<file path="src/rtl/matrix_scan_sequencer.sv">
// rtl/matrix_scan_sequencer.sv - column/row scan sequencer with dwell, blanking and frame pulse
module matrix_scan_sequencer #(
  parameter int COLS  = 5,
  parameter int ROWS  = 7,
  parameter int DWELL = 4
) (
  input  logic       clk,
  input  logic       rst_n,
  input  logic       en,
  input  logic       hold,
  input  logic       sync_clr,
  output logic [2:0] mdc,
  output logic [2:0] mdl,
  output logic       scan_valid,
  output logic       frame_done,
  output logic       busy
);

  localparam int             CW         = (DWELL > 1) ? $clog2(DWELL) : 1;
  localparam logic [CW-1:0]  DWELL_LAST = CW'(DWELL - 1);
  localparam logic [2:0]     COL_LAST   = 3'(COLS - 1);
  localparam logic [2:0]     ROW_LAST   = 3'(ROWS - 1);

  typedef enum logic [1:0] {
    IDLE  = 2'd0,
    SCAN  = 2'd1,
    BLANK = 2'd2
  } state_t;

  state_t        state_q, state_d;
  logic [CW-1:0] dwell_q, dwell_d;
  logic [2:0]    mdc_q, mdc_d;
  logic [2:0]    mdl_q, mdl_d;
  logic          scan_valid_q, scan_valid_d;
  logic          frame_done_q, frame_done_d;
  logic          busy_q, busy_d;
  logic          last_pos;

  // Next-state, dwell and coordinate stepping; outputs are decoded from the next state so they leave flops.
  always_comb begin
    state_d      = state_q;
    dwell_d      = dwell_q;
    mdc_d        = mdc_q;
    mdl_d        = mdl_q;
    frame_done_d = 1'b0;
    last_pos     = (mdc_q == COL_LAST) && (mdl_q == ROW_LAST);

    if (sync_clr && ((state_q != IDLE) || en)) begin
      // Restart the frame through a blank cycle so the decoder settles at (0,0).
      state_d = BLANK;
      dwell_d = '0;
      mdc_d   = 3'd0;
      mdl_d   = 3'd0;
    end else begin
      case (state_q)
        IDLE: begin
          if (en) begin
            state_d = SCAN;
            dwell_d = '0;
            mdc_d   = 3'd0;
            mdl_d   = 3'd0;
          end
        end
        SCAN: begin
          if (!hold) begin
            if (dwell_q == DWELL_LAST) begin
              // Advance coordinates on entry to BLANK; the last position wraps and flags end of frame.
              state_d = BLANK;
              dwell_d = '0;
              if (mdc_q == COL_LAST) begin
                mdc_d = 3'd0;
                mdl_d = (mdl_q == ROW_LAST) ? 3'd0 : mdl_q + 3'd1;
              end else begin
                mdc_d = mdc_q + 3'd1;
              end
              frame_done_d = last_pos;
            end else begin
              dwell_d = dwell_q + 1'b1;
            end
          end
        end
        BLANK: begin
          // frame_done_q marks the end-of-frame blank, the only place en can stop the scan.
          dwell_d = '0;
          state_d = (frame_done_q && !en) ? IDLE : SCAN;
        end
        default: begin
          state_d = IDLE;
          dwell_d = '0;
          mdc_d   = 3'd0;
          mdl_d   = 3'd0;
        end
      endcase
    end

    scan_valid_d = (state_d == SCAN);
    busy_d       = (state_d != IDLE);
  end

  // State and output registers with asynchronous active-low reset.
  always_ff @(posedge clk or negedge rst_n) begin
    if (!rst_n) begin
      state_q      <= IDLE;
      dwell_q      <= '0;
      mdc_q        <= 3'd0;
      mdl_q        <= 3'd0;
      scan_valid_q <= 1'b0;
      frame_done_q <= 1'b0;
      busy_q       <= 1'b0;
    end else begin
      state_q      <= state_d;
      dwell_q      <= dwell_d;
      mdc_q        <= mdc_d;
      mdl_q        <= mdl_d;
      scan_valid_q <= scan_valid_d;
      frame_done_q <= frame_done_d;
      busy_q       <= busy_d;
    end
  end

  assign mdc        = mdc_q;
  assign mdl        = mdl_q;
  assign scan_valid = scan_valid_q;
  assign frame_done = frame_done_q;
  assign busy       = busy_q;

endmodule

</file>
<file path="config.mk">
export PLATFORM = ihp-sg13g2
export DESIGN_NAME = matrix_scan_sequencer
export DESIGN_NICKNAME = d
export VERILOG_FILES = /design/src/rtl/matrix_scan_sequencer.sv
export SDC_FILE = /design/constraint.sdc
export NUM_CORES = 1
export LEC_CHECK = 0
export BUFFER_PORTS_ARGS = -buffer_cell sg13g2_buf_2
export CORE_AREA = 18 18 81 84
export CTS_CLUSTER_DIAMETER = 100
export CTS_CLUSTER_SIZE = 6
export DETAILED_ROUTE_END_ITERATION = 8
export DIE_AREA = 0 0 99 102
export PLACE_DENSITY = 0.58
export SLEW_MARGIN = 10
export SYNTH_ARGS = -nofsm -noshare
export SYNTH_HDL_FRONTEND = slang
export SYNTH_SLANG_ARGS = --single-unit
</file>
<file path="constraint.sdc">
create_clock -name clk -period 1.3 [get_ports clk]
set_input_delay 0.195 -clock clk [delete_from_list [all_inputs] [get_ports clk]]
set_output_delay 0.195 -clock clk [all_outputs]
set_load 0.01 [all_outputs]
</file>
==> results.toml, run 1 <==
[yosys]
synth_seq_cells = 12
synth_area_leaders = "dfrbpq_1 (48%), o21ai_1 (8.9%), a21oi_1 (3.7%)"
synthCells = 77
synth_cell_type_count = 21
syn_area_um2 = 1220
synth_ff_type = "dfrbpq_1"
yosysTopAreaCellShare_pct = 48.1
syn_avg_cell_area_um2 = 15.9
syn-num-nets = 82
yosysWarnings = 1
yosysSeqAreaShare_pct = 48.1
synth_top_area_cell = "dfrbpq_1"

[floorplan]
tap_cells = 0
io_pins = 14
die_h_um = 102
rows = 17
die-area_um2 = 10100
initial_core_util_pct = 30.5
coreArea_um2 = 4010
die_w_um = 99

[final_layout]
mostFrequentLayoutCells = "buf_2 (16), o21ai_1 (12), dfrbpq_1 (12)"
postLayoutCoreUtil_pct = 35.0
nNetsFinal = 105
mostFrequentLayoutCell = "buf_2"
diodes = 0
drive_gt1_share_pct = 17.3
syn_to_final_growth_pct = 14.8
finalNonFillerCells = 98

[sta]
skew_ns = 0.00151
slew_headroom_pct = 81.7
hold_violations = 0
slew_violations = 0
hold_ws_ns = 0.187
rsz0062_at_grt = "false"
tightest_slew_ns = 0.459
period_minus_slack_ns = 1.17
drv_fanout = 0
clock.fmax_ghz = 0.856
period_share_pct = 89.8
setup_viol = 0
tns_ns = 0

[pwr]
ir_worst_vdd_uv = 1950
p_per_area_nw_per_um2 = 539
leakagePower_nw = 166

[global_routing]
antenna_found_initial = 0
grt-ovfl-total = 0
first_global_vias = 629
grt_max_degree = 9
grt_usage_pct = 3.61
grt_pass1_wl_mm = 3.92

[critical_path]
arrival_ns = 1.22
crit_type = "reg2reg"
r2r_slack_ns = 0.13
crit_path_end_kind = "register"
start_kind = "register"
critPathRequiredTime_ns = 1.35
crit_path_max_fanout = 7

[placement]
globalplace.congestion = 0.452
place_inst = 95
io_buffers = 13
dpl.hpwl_mm = 1.74

[clock_tree]
path_clk_slew_ns = 0.07
numCtsBuffers = 3
ctsRootBufferMaster = "buf_2"
postCtsResizedCells = 0
cts_tree = "done"
htreeDepth = 1
clock_latency_ns = 0.17
clock-sinks = 12
post-cts-setup-buffer-count = 0
hold_buffers = 0
clock_path_buffers = 2

[run]
max_cap_violations = 0

[routing]
vias = 632
drtAntennaViolNets = 0
vias_per_cell = 6.45
metal4_length_um = 39
drcViolationCount = 0
totalWireLength_mm = 2.29
wl_per_cell_um = 23.3
metal3_length_mm = 1.06
wl_metal2_mm = 1.19
first_pass_iters = 4
drt_iter0_drc = 35

[run_status]
status = "complete, no violations"

[min_path]
hp-class = "in2reg"
-- cell type report --
| cell class | count | area (um2) |
|---|---|---|
| Sequential cell | 12 | 588 |
| Multi-Input combinational cell | 60 | 608 |
| Clock buffer | 3 | 27.2 |
| Inverter | 5 | 27.2 |
| Fill cell | 276 | 2610 |
| Timing Repair Buffer | 18 | 154 |
-- logic make-up after synthesis --
| group | synth area share (%) |
|---|---|
| muxes | 2.97 |
| AOI/OAI and AO/OA | 19.0 |
| DFF | 48.1 |
| buffers and inverters | 2.23 |
| and+or+nand+nor | 27.7 |
-- sequential cells by signal, indices dropped and copies added (netlist names) --
name	flops
busy	1
dwell_q	2
frame_done	1
mdc	3
mdl	3
state_q	2
-- synth_stat cells, types with 3 or more instances --
library cell / count
nand2b_1: 5
nand2_1: 4
dfrbpq_1: 12
nor2_1: 3
inv_1: 5
nor2b_1: 4
a21oi_1: 5
and2_1: 3
a21o_1: 3
and3_1: 3
nor3_1: 5
o21ai_1: 12
-- critical path, stage by stage (launching register included) --
cell and delay [ns]:
dfrbpq_1 0.25, nor2b_1 0.11, a221oi_1 0.41, a221oi_1 0.17
o21ai_1 0.11
-- stage by stage --
| step | setup slack [ns] | power [mW] | cell area (um2) |
|---|---|---|---|
| 6_report | 0.132 | 0.756 | 1400 |
| 4_1_cts | 0.139 | 0.761 | 1400 |
| 2_1_floorplan | 0.324 | 0.602 | 1220 |
| 3_5_place_dp | 0.139 | 0.640 | 1380 |
| 5_1_grt | 0.0198 | 0.788 | 1400 |
| 3_3_place_gp | 0.196 | 0.641 | 1380 |
-- report_power, final --
group	internal (mW)	switching, mW
combinational	0.0385	0.0461
sequential	0.526	0.0195
clock	0.0464	0.0795
total	0.611	0.145
-- per-layer routing --
layer	track usage (%)	share of wire (%)
Metal5	0	0
Metal2	9.21	52
Metal3	5.57	46
Metal4	0	1.7
-- path summary, 6_finish.rpt --
| kind | startpoint | end | cells past startpoint |
|---|---|---|---|
| max | state_q[1] | mdc[2] | 4 |
| min in group asynchronous | rst_n | mdl[1] | 1 |
| max reg2reg | state_q[1] | mdc[2] | 4 |
| min reg2reg | dwell_q[1] | dwell_q[1] | 1 |
| min | sync_clr | state_q[0] | 2 |
| max in group asynchronous | rst_n | busy | 2 |
Power figures use the tool's default switching activity.
==> run 2, diff against run 1 <==
--- a/config.mk
+++ b/config.mk
@@ -11,7 +11,7 @@
 export CTS_CLUSTER_SIZE = 6
 export DETAILED_ROUTE_END_ITERATION = 8
 export DIE_AREA = 0 0 99 102
-export PLACE_DENSITY = 0.58
+export PLACE_DENSITY = 0.6
 export SLEW_MARGIN = 10
 export SYNTH_ARGS = -nofsm -noshare
 export SYNTH_HDL_FRONTEND = slang
==> constraint.sdc (replaced) <==
create_clock -name clk -period 0.9 [get_ports clk]
set_input_delay 0.135 -clock clk [delete_from_list [all_inputs] [get_ports clk]]
set_output_delay 0.135 -clock clk [all_outputs]
set_load 0.01 [all_outputs]
==> run 2 against run 1 <==
  * The run now ends with setup timing unresolved
  * Design area rose by 17%
  * Non-clock buffer count rose by 23
  * First-iteration DRC count rose by 120%
  * Global-route usage rose by 0.083 points
  * Sequential power rose by 43%
  * Total power rose by 52%
  * Routed wire length rose by 7.8%
  * Register-to-register slack got worse by 0.16 ns
  * Largest power group unchanged
  * Setup slack got worse by 0.16 ns
  * Core utilization rose by 5.8 points
  * Final cell count rose by 24%
  * Clock-buffer cell count rose by 1
==> results.toml, run 2 (synthesized netlist as in run 1, its figures left out) <==
[run_status]
status = "complete, but fails checks"
violations = "setup timing"

[routing]
metal3_length_mm = 1.12
wl_metal2_mm = 1.28
wl_per_cell_um = 20.2
vias = 706
first_pass_iters = 4
metal4_length_um = 67
drt_iter0_drc = 78
totalWireLength_mm = 2.47
drtAntennaViolNets = 0
vias_per_cell = 5.79
drcViolationCount = 0

[clock_tree]
numCtsBuffers = 3
cts_tree = "done"
clock_latency_ns = 0.17
path_clk_slew_ns = 0.08
clock-sinks = 12
clock_path_buffers = 2
hold_buffers = 0
ctsRootBufferMaster = "buf_2"
htreeDepth = 1

[floorplan]
tap_cells = 0
die_h_um = 102
initial_core_util_pct = 30.5
io_pins = 14
coreArea_um2 = 4010
die_w_um = 99
die-area_um2 = 10100
rows = 17

[sta]
slew_headroom_pct = 93.6
worst_slack_ns = -0.0302
hold_ws_ns = 0.192
setup_viol = 3
skew_ns = 0.00772
clock.fmax_ghz = 1.07
tns_ns = -0.0774
period_minus_slack_ns = 0.930
slew_violations = 0
period_share_pct = 103
drv_fanout = 0
rsz0062_at_grt = "true"
tightest_slew_ns = 0.160
hold_violations = 0

[min_path]
hp-class = "in2async"

[critical_path]
crit_path_end_kind = "register"
arrival_ns = 0.98
start_kind = "register"
crit_path_max_fanout = 6
critPathRequiredTime_ns = 0.95
crit_type = "reg2reg"
path_cells = "nand2b_1 > nor3_2 > buf_2 > and4_1 > mux2_1"
crit_slowest_cell = "dfrbpq_2"
cpPeakStageDelay_ns = 0.22

[pwr]
ir_worst_vdd_uv = 4630
leakagePower_nw = 156
p_per_area_nw_per_um2 = 702
power_mw = 1.15

[final_layout]
postLayoutCoreUtil_pct = 40.8
nNetsFinal = 128
mostFrequentLayoutCell = "buf_1"
n_fill_cell = 250
mostFrequentLayoutCells = "buf_1 (23), buf_2 (20), o21ai_1 (12)"
regArea_um2 = 591
diodes = 0
multi_input_area_um2 = 640
drive_gt1_share_pct = 24.6
fin_area_um2 = 1640
finalNonFillerCells = 122
syn_to_final_growth_pct = 33.8

[global_routing]
grt_usage_pct = 3.69
grt_pass1_wl_mm = 4.22
grt-ovfl-total = 0
antenna_found_initial = 0
first_global_vias = 735
grt_max_degree = 8

[placement]
place_inst = 110
dp_slack_ns = -0.0130
io_buffers = 13
dpl.hpwl_mm = 1.93
globalplace.congestion = 0.490
place_area_um2 = 1520

[run]
max_cap_violations = 0
run 2: cell count changes in the layout (fill, tap and decap cells not counted), sizes merged:
cell,delta
buf,+24
run 2: final timing paths:
check | startpoint | end | slack [ns] | cells after the start
max in group asynchronous | rst_n | mdl[1] | 0.52 | 2
hold reg to reg | mdl[2] | frame_done | 0.37 | 2
hold / removal | rst_n | mdl[0] | 0.19 | 1
min in group clk | en | state_q[1] | 0.20 | 3
setup / recovery | state_q[1] | mdl[2] | -0.03 | 5
setup reg to reg | state_q[1] | mdl[2] | -0.03 | 5
run 2: report_power, final:
| part | internal [mW] | total [mW] | switching [mW] |
|---|---|---|---|
| clock | 0.0793 | 0.194 | 0.114 |
| combinational | 0.0855 | 0.172 | 0.0870 |
| sequential | 0.762 | 0.783 | 0.0202 |
| total | 0.927 | 1.15 | 0.221 |
run 2: layer usage:
layer / part of all wire [%] / track usage (%) / up-vias
Metal1: - / - / 382
Metal2: 52 / 9.12 / 307
Metal3: 45 / 5.95 / 17
Metal4: 2.7 / 0 / 0
Metal5: 0 / 0 / -
run 2: worst max-delay path, delay by kind of cell, from the launching register on:
kind,cells,cell delay [ns]
buffers and inverters,1,0.11
multiplexers,1,0.10
flip-flops,1,0.22
AND/OR/NAND/NOR,3,0.38
run 2: final cells by class:
cell class              instances  area share, %
clock buffers                   4           2.11
flip-flops and latches         12           36.1
multi-input cells              60           39.1
repair buffers                 41           21.0
inverters                       5           1.66
run 2: timing repair:
item                       4_1_cts  5_1_grt
pin swaps                        5        4
setup endpoints to repair        6        8
resized for setup                1        3
setup buffers                    5        3
==> run 3, diff against run 2 <==
--- a/config.mk
+++ b/config.mk
@@ -6,12 +6,13 @@
 export NUM_CORES = 1
 export LEC_CHECK = 0
 export BUFFER_PORTS_ARGS = -buffer_cell sg13g2_buf_2
-export CORE_AREA = 18 18 81 84
+export CELL_PAD_IN_SITES_DETAIL_PLACEMENT = 2
+export CELL_PAD_IN_SITES_GLOBAL_PLACEMENT = 2
+export CORE_UTILIZATION = 31
 export CTS_CLUSTER_DIAMETER = 100
 export CTS_CLUSTER_SIZE = 6
 export DETAILED_ROUTE_END_ITERATION = 8
-export DIE_AREA = 0 0 99 102
-export PLACE_DENSITY = 0.6
+export PLACE_DENSITY = 0.82
 export SLEW_MARGIN = 10
 export SYNTH_ARGS = -nofsm -noshare
 export SYNTH_HDL_FRONTEND = slang
==> run 3 against run 2 <==
  * The flow still finishes with violations (setup timing)
  * First-iteration DRC count down 14%
  * Maximum frequency down 4.3%
  * Core utilization up 3.7 points
  * Critical path depth up 1
  * Die area down 5.3%
  * Routed wire length up 35%
  * Clock-buffer cell count unchanged
  * Setup slack worse by 0.042 ns
  * Critical endpoint is now mdc[0]
  * Highest routed layer unchanged
==> results.toml, run 3 (synthesized netlist as in run 1, its figures left out) <==
[final_layout]
diodes = 0
syn_to_final_growth_pct = 37.4
nNetsFinal = 131
mostFrequentLayoutCells = "buf_2 (23), buf_1 (23), o21ai_1 (12)"
drive_gt1_share_pct = 28.8

[routing]
drt_iter0_drc = 67
drtAntennaViolNets = 0
totalWireLength_mm = 3.33
first_pass_iters = 4
vias_per_cell = 5.89
wl_metal2_mm = 2.01
vias = 736
metal3_length_mm = 1.28
drcViolationCount = 0
metal4_length_um = 33
wl_per_cell_um = 26.6

[pwr]
p_per_area_nw_per_um2 = 701
power_mw = 1.18
leakagePower_nw = 135
ir_worst_vdd_uv = 3460

[critical_path]
rr_startpoint = "state_q[0]"
cp_top_family = "simple AND/OR/NAND/NOR gates"
cp_num_buf_inv = 2
arrival_ns = 1.03
crit_path_max_fanout = 6
cpPeakStageDelay_ns = 0.23
path_cells = "buf_2 > nand2b_2 > nor3_2 > buf_2 > and3_1 > a21o_1"
crit_type = "reg2reg"
critPathLaunch = "state_q[0]"
cpMostUsedCell = "buf_2"
reg2reg_depth = 6
critical_path_depth = 6
critPathRequiredTime_ns = 0.96
start_kind = "register"
crit_path_end_kind = "register"
crit_slowest_cell = "dfrbpq_2"

[sta]
tns_ns = -0.331
period_share_pct = 108
period_minus_slack_ns = 0.972
skew_ns = 0.00175
tightest_slew_ns = 0.162
hold_violations = 0
slew_violations = 0
drv_fanout = 0
worst_slack_ns = -0.0717
slew_headroom_pct = 93.5
rsz0062_at_grt = "true"
setup_viol = 8
clock.fmax_ghz = 1.03

[floorplan]
rows = 16
tap_cells = 0
io_pins = 14
coreArea_um2 = 3770
die_w_um = 97.8
initial_core_util_pct = 32.4
die-area_um2 = 9570
die_h_um = 97.8

[clock_tree]
htreeDepth = 1
clock_latency_ns = 0.17
ctsRootBufferMaster = "buf_2"
cts_tree = "done"
path_clk_slew_ns = 0.07
numCtsBuffers = 3
clock_path_buffers = 2
clock-sinks = 12
hold_buffers = 0

[global_routing]
grt_pass1_wl_mm = 5.16
grt_max_degree = 9
grt-ovfl-total = 0
grt_usage_pct = 5.02
first_global_vias = 804
antenna_found_initial = 0

[placement]
dpl.hpwl_mm = 2.40
io_buffers = 13
globalplace.congestion = 0.459

[run_status]
violations = "setup timing"
status = "complete, but fails checks"

[min_path]
hp-class = "in2async"

[run]
max_cap_violations = 0
-- run 3: worst paths after layout --
check | endpoint | slack (ns)
max | mdc[0] | -0.07
min | dwell_q[1] | 0.16
max reg2reg | mdc[0] | -0.07
min reg2reg | dwell_q[1] | 0.35
max in group asynchronous | mdl[1] | 0.53
min in group clk | busy | 0.26
-- run 3: cell type report --
| class | count | area, um2 |
|---|---|---|
| sequential | 12 | 591 |
| inverter | 5 | 27.2 |
| fill | 259 | 2090 |
| multi-input combinational | 60 | 657 |
| clock buffer | 4 | 34.5 |
| timing repair buffer | 44 | 370 |
-- run 3: through the flow --
stage | instance area, um2 | setup WS [ns] | hold slack [ns] | instances | utilization (%)
2_1_floorplan | 1240 | -0.0362 | 0.188 | 77 | -
3_3_place_gp | 1550 | -0.0403 | 0.296 | 113 | 41.0
3_5_place_dp | 1550 | -0.0678 | 0.304 | 113 | 41.0
4_1_cts | 1630 | -0.0471 | 0.163 | 122 | 43.1
5_1_grt | 1680 | -0.150 | 0.162 | 125 | 44.5
6_report | 1680 | -0.0717 | 0.164 | 125 | 44.5
-- run 3: report_power, final --
group          total, mW  switching [mW]  internal (mW)
Combinational      0.197           0.101         0.0964
Clock              0.193           0.114         0.0792
Sequential         0.788          0.0246          0.763
Total               1.18           0.239          0.939
-- run 3: metal layers --
layer   vias to the layer above  share of wire [%]  global-route usage (%)
Metal3                       10                 38                    6.76
Metal2                      341                 60                    14.4
Metal1                      385                  -                       -
Metal5                        -                  0                       0
Metal4                        0               0.99                       0
-- run 3: repair_timing --
item	CTS	global route
hold endpoints to repair	0	0
setup buffers	5	3
setup endpoints to repair	6	9
resized for setup	2	8
pin swaps	9	6
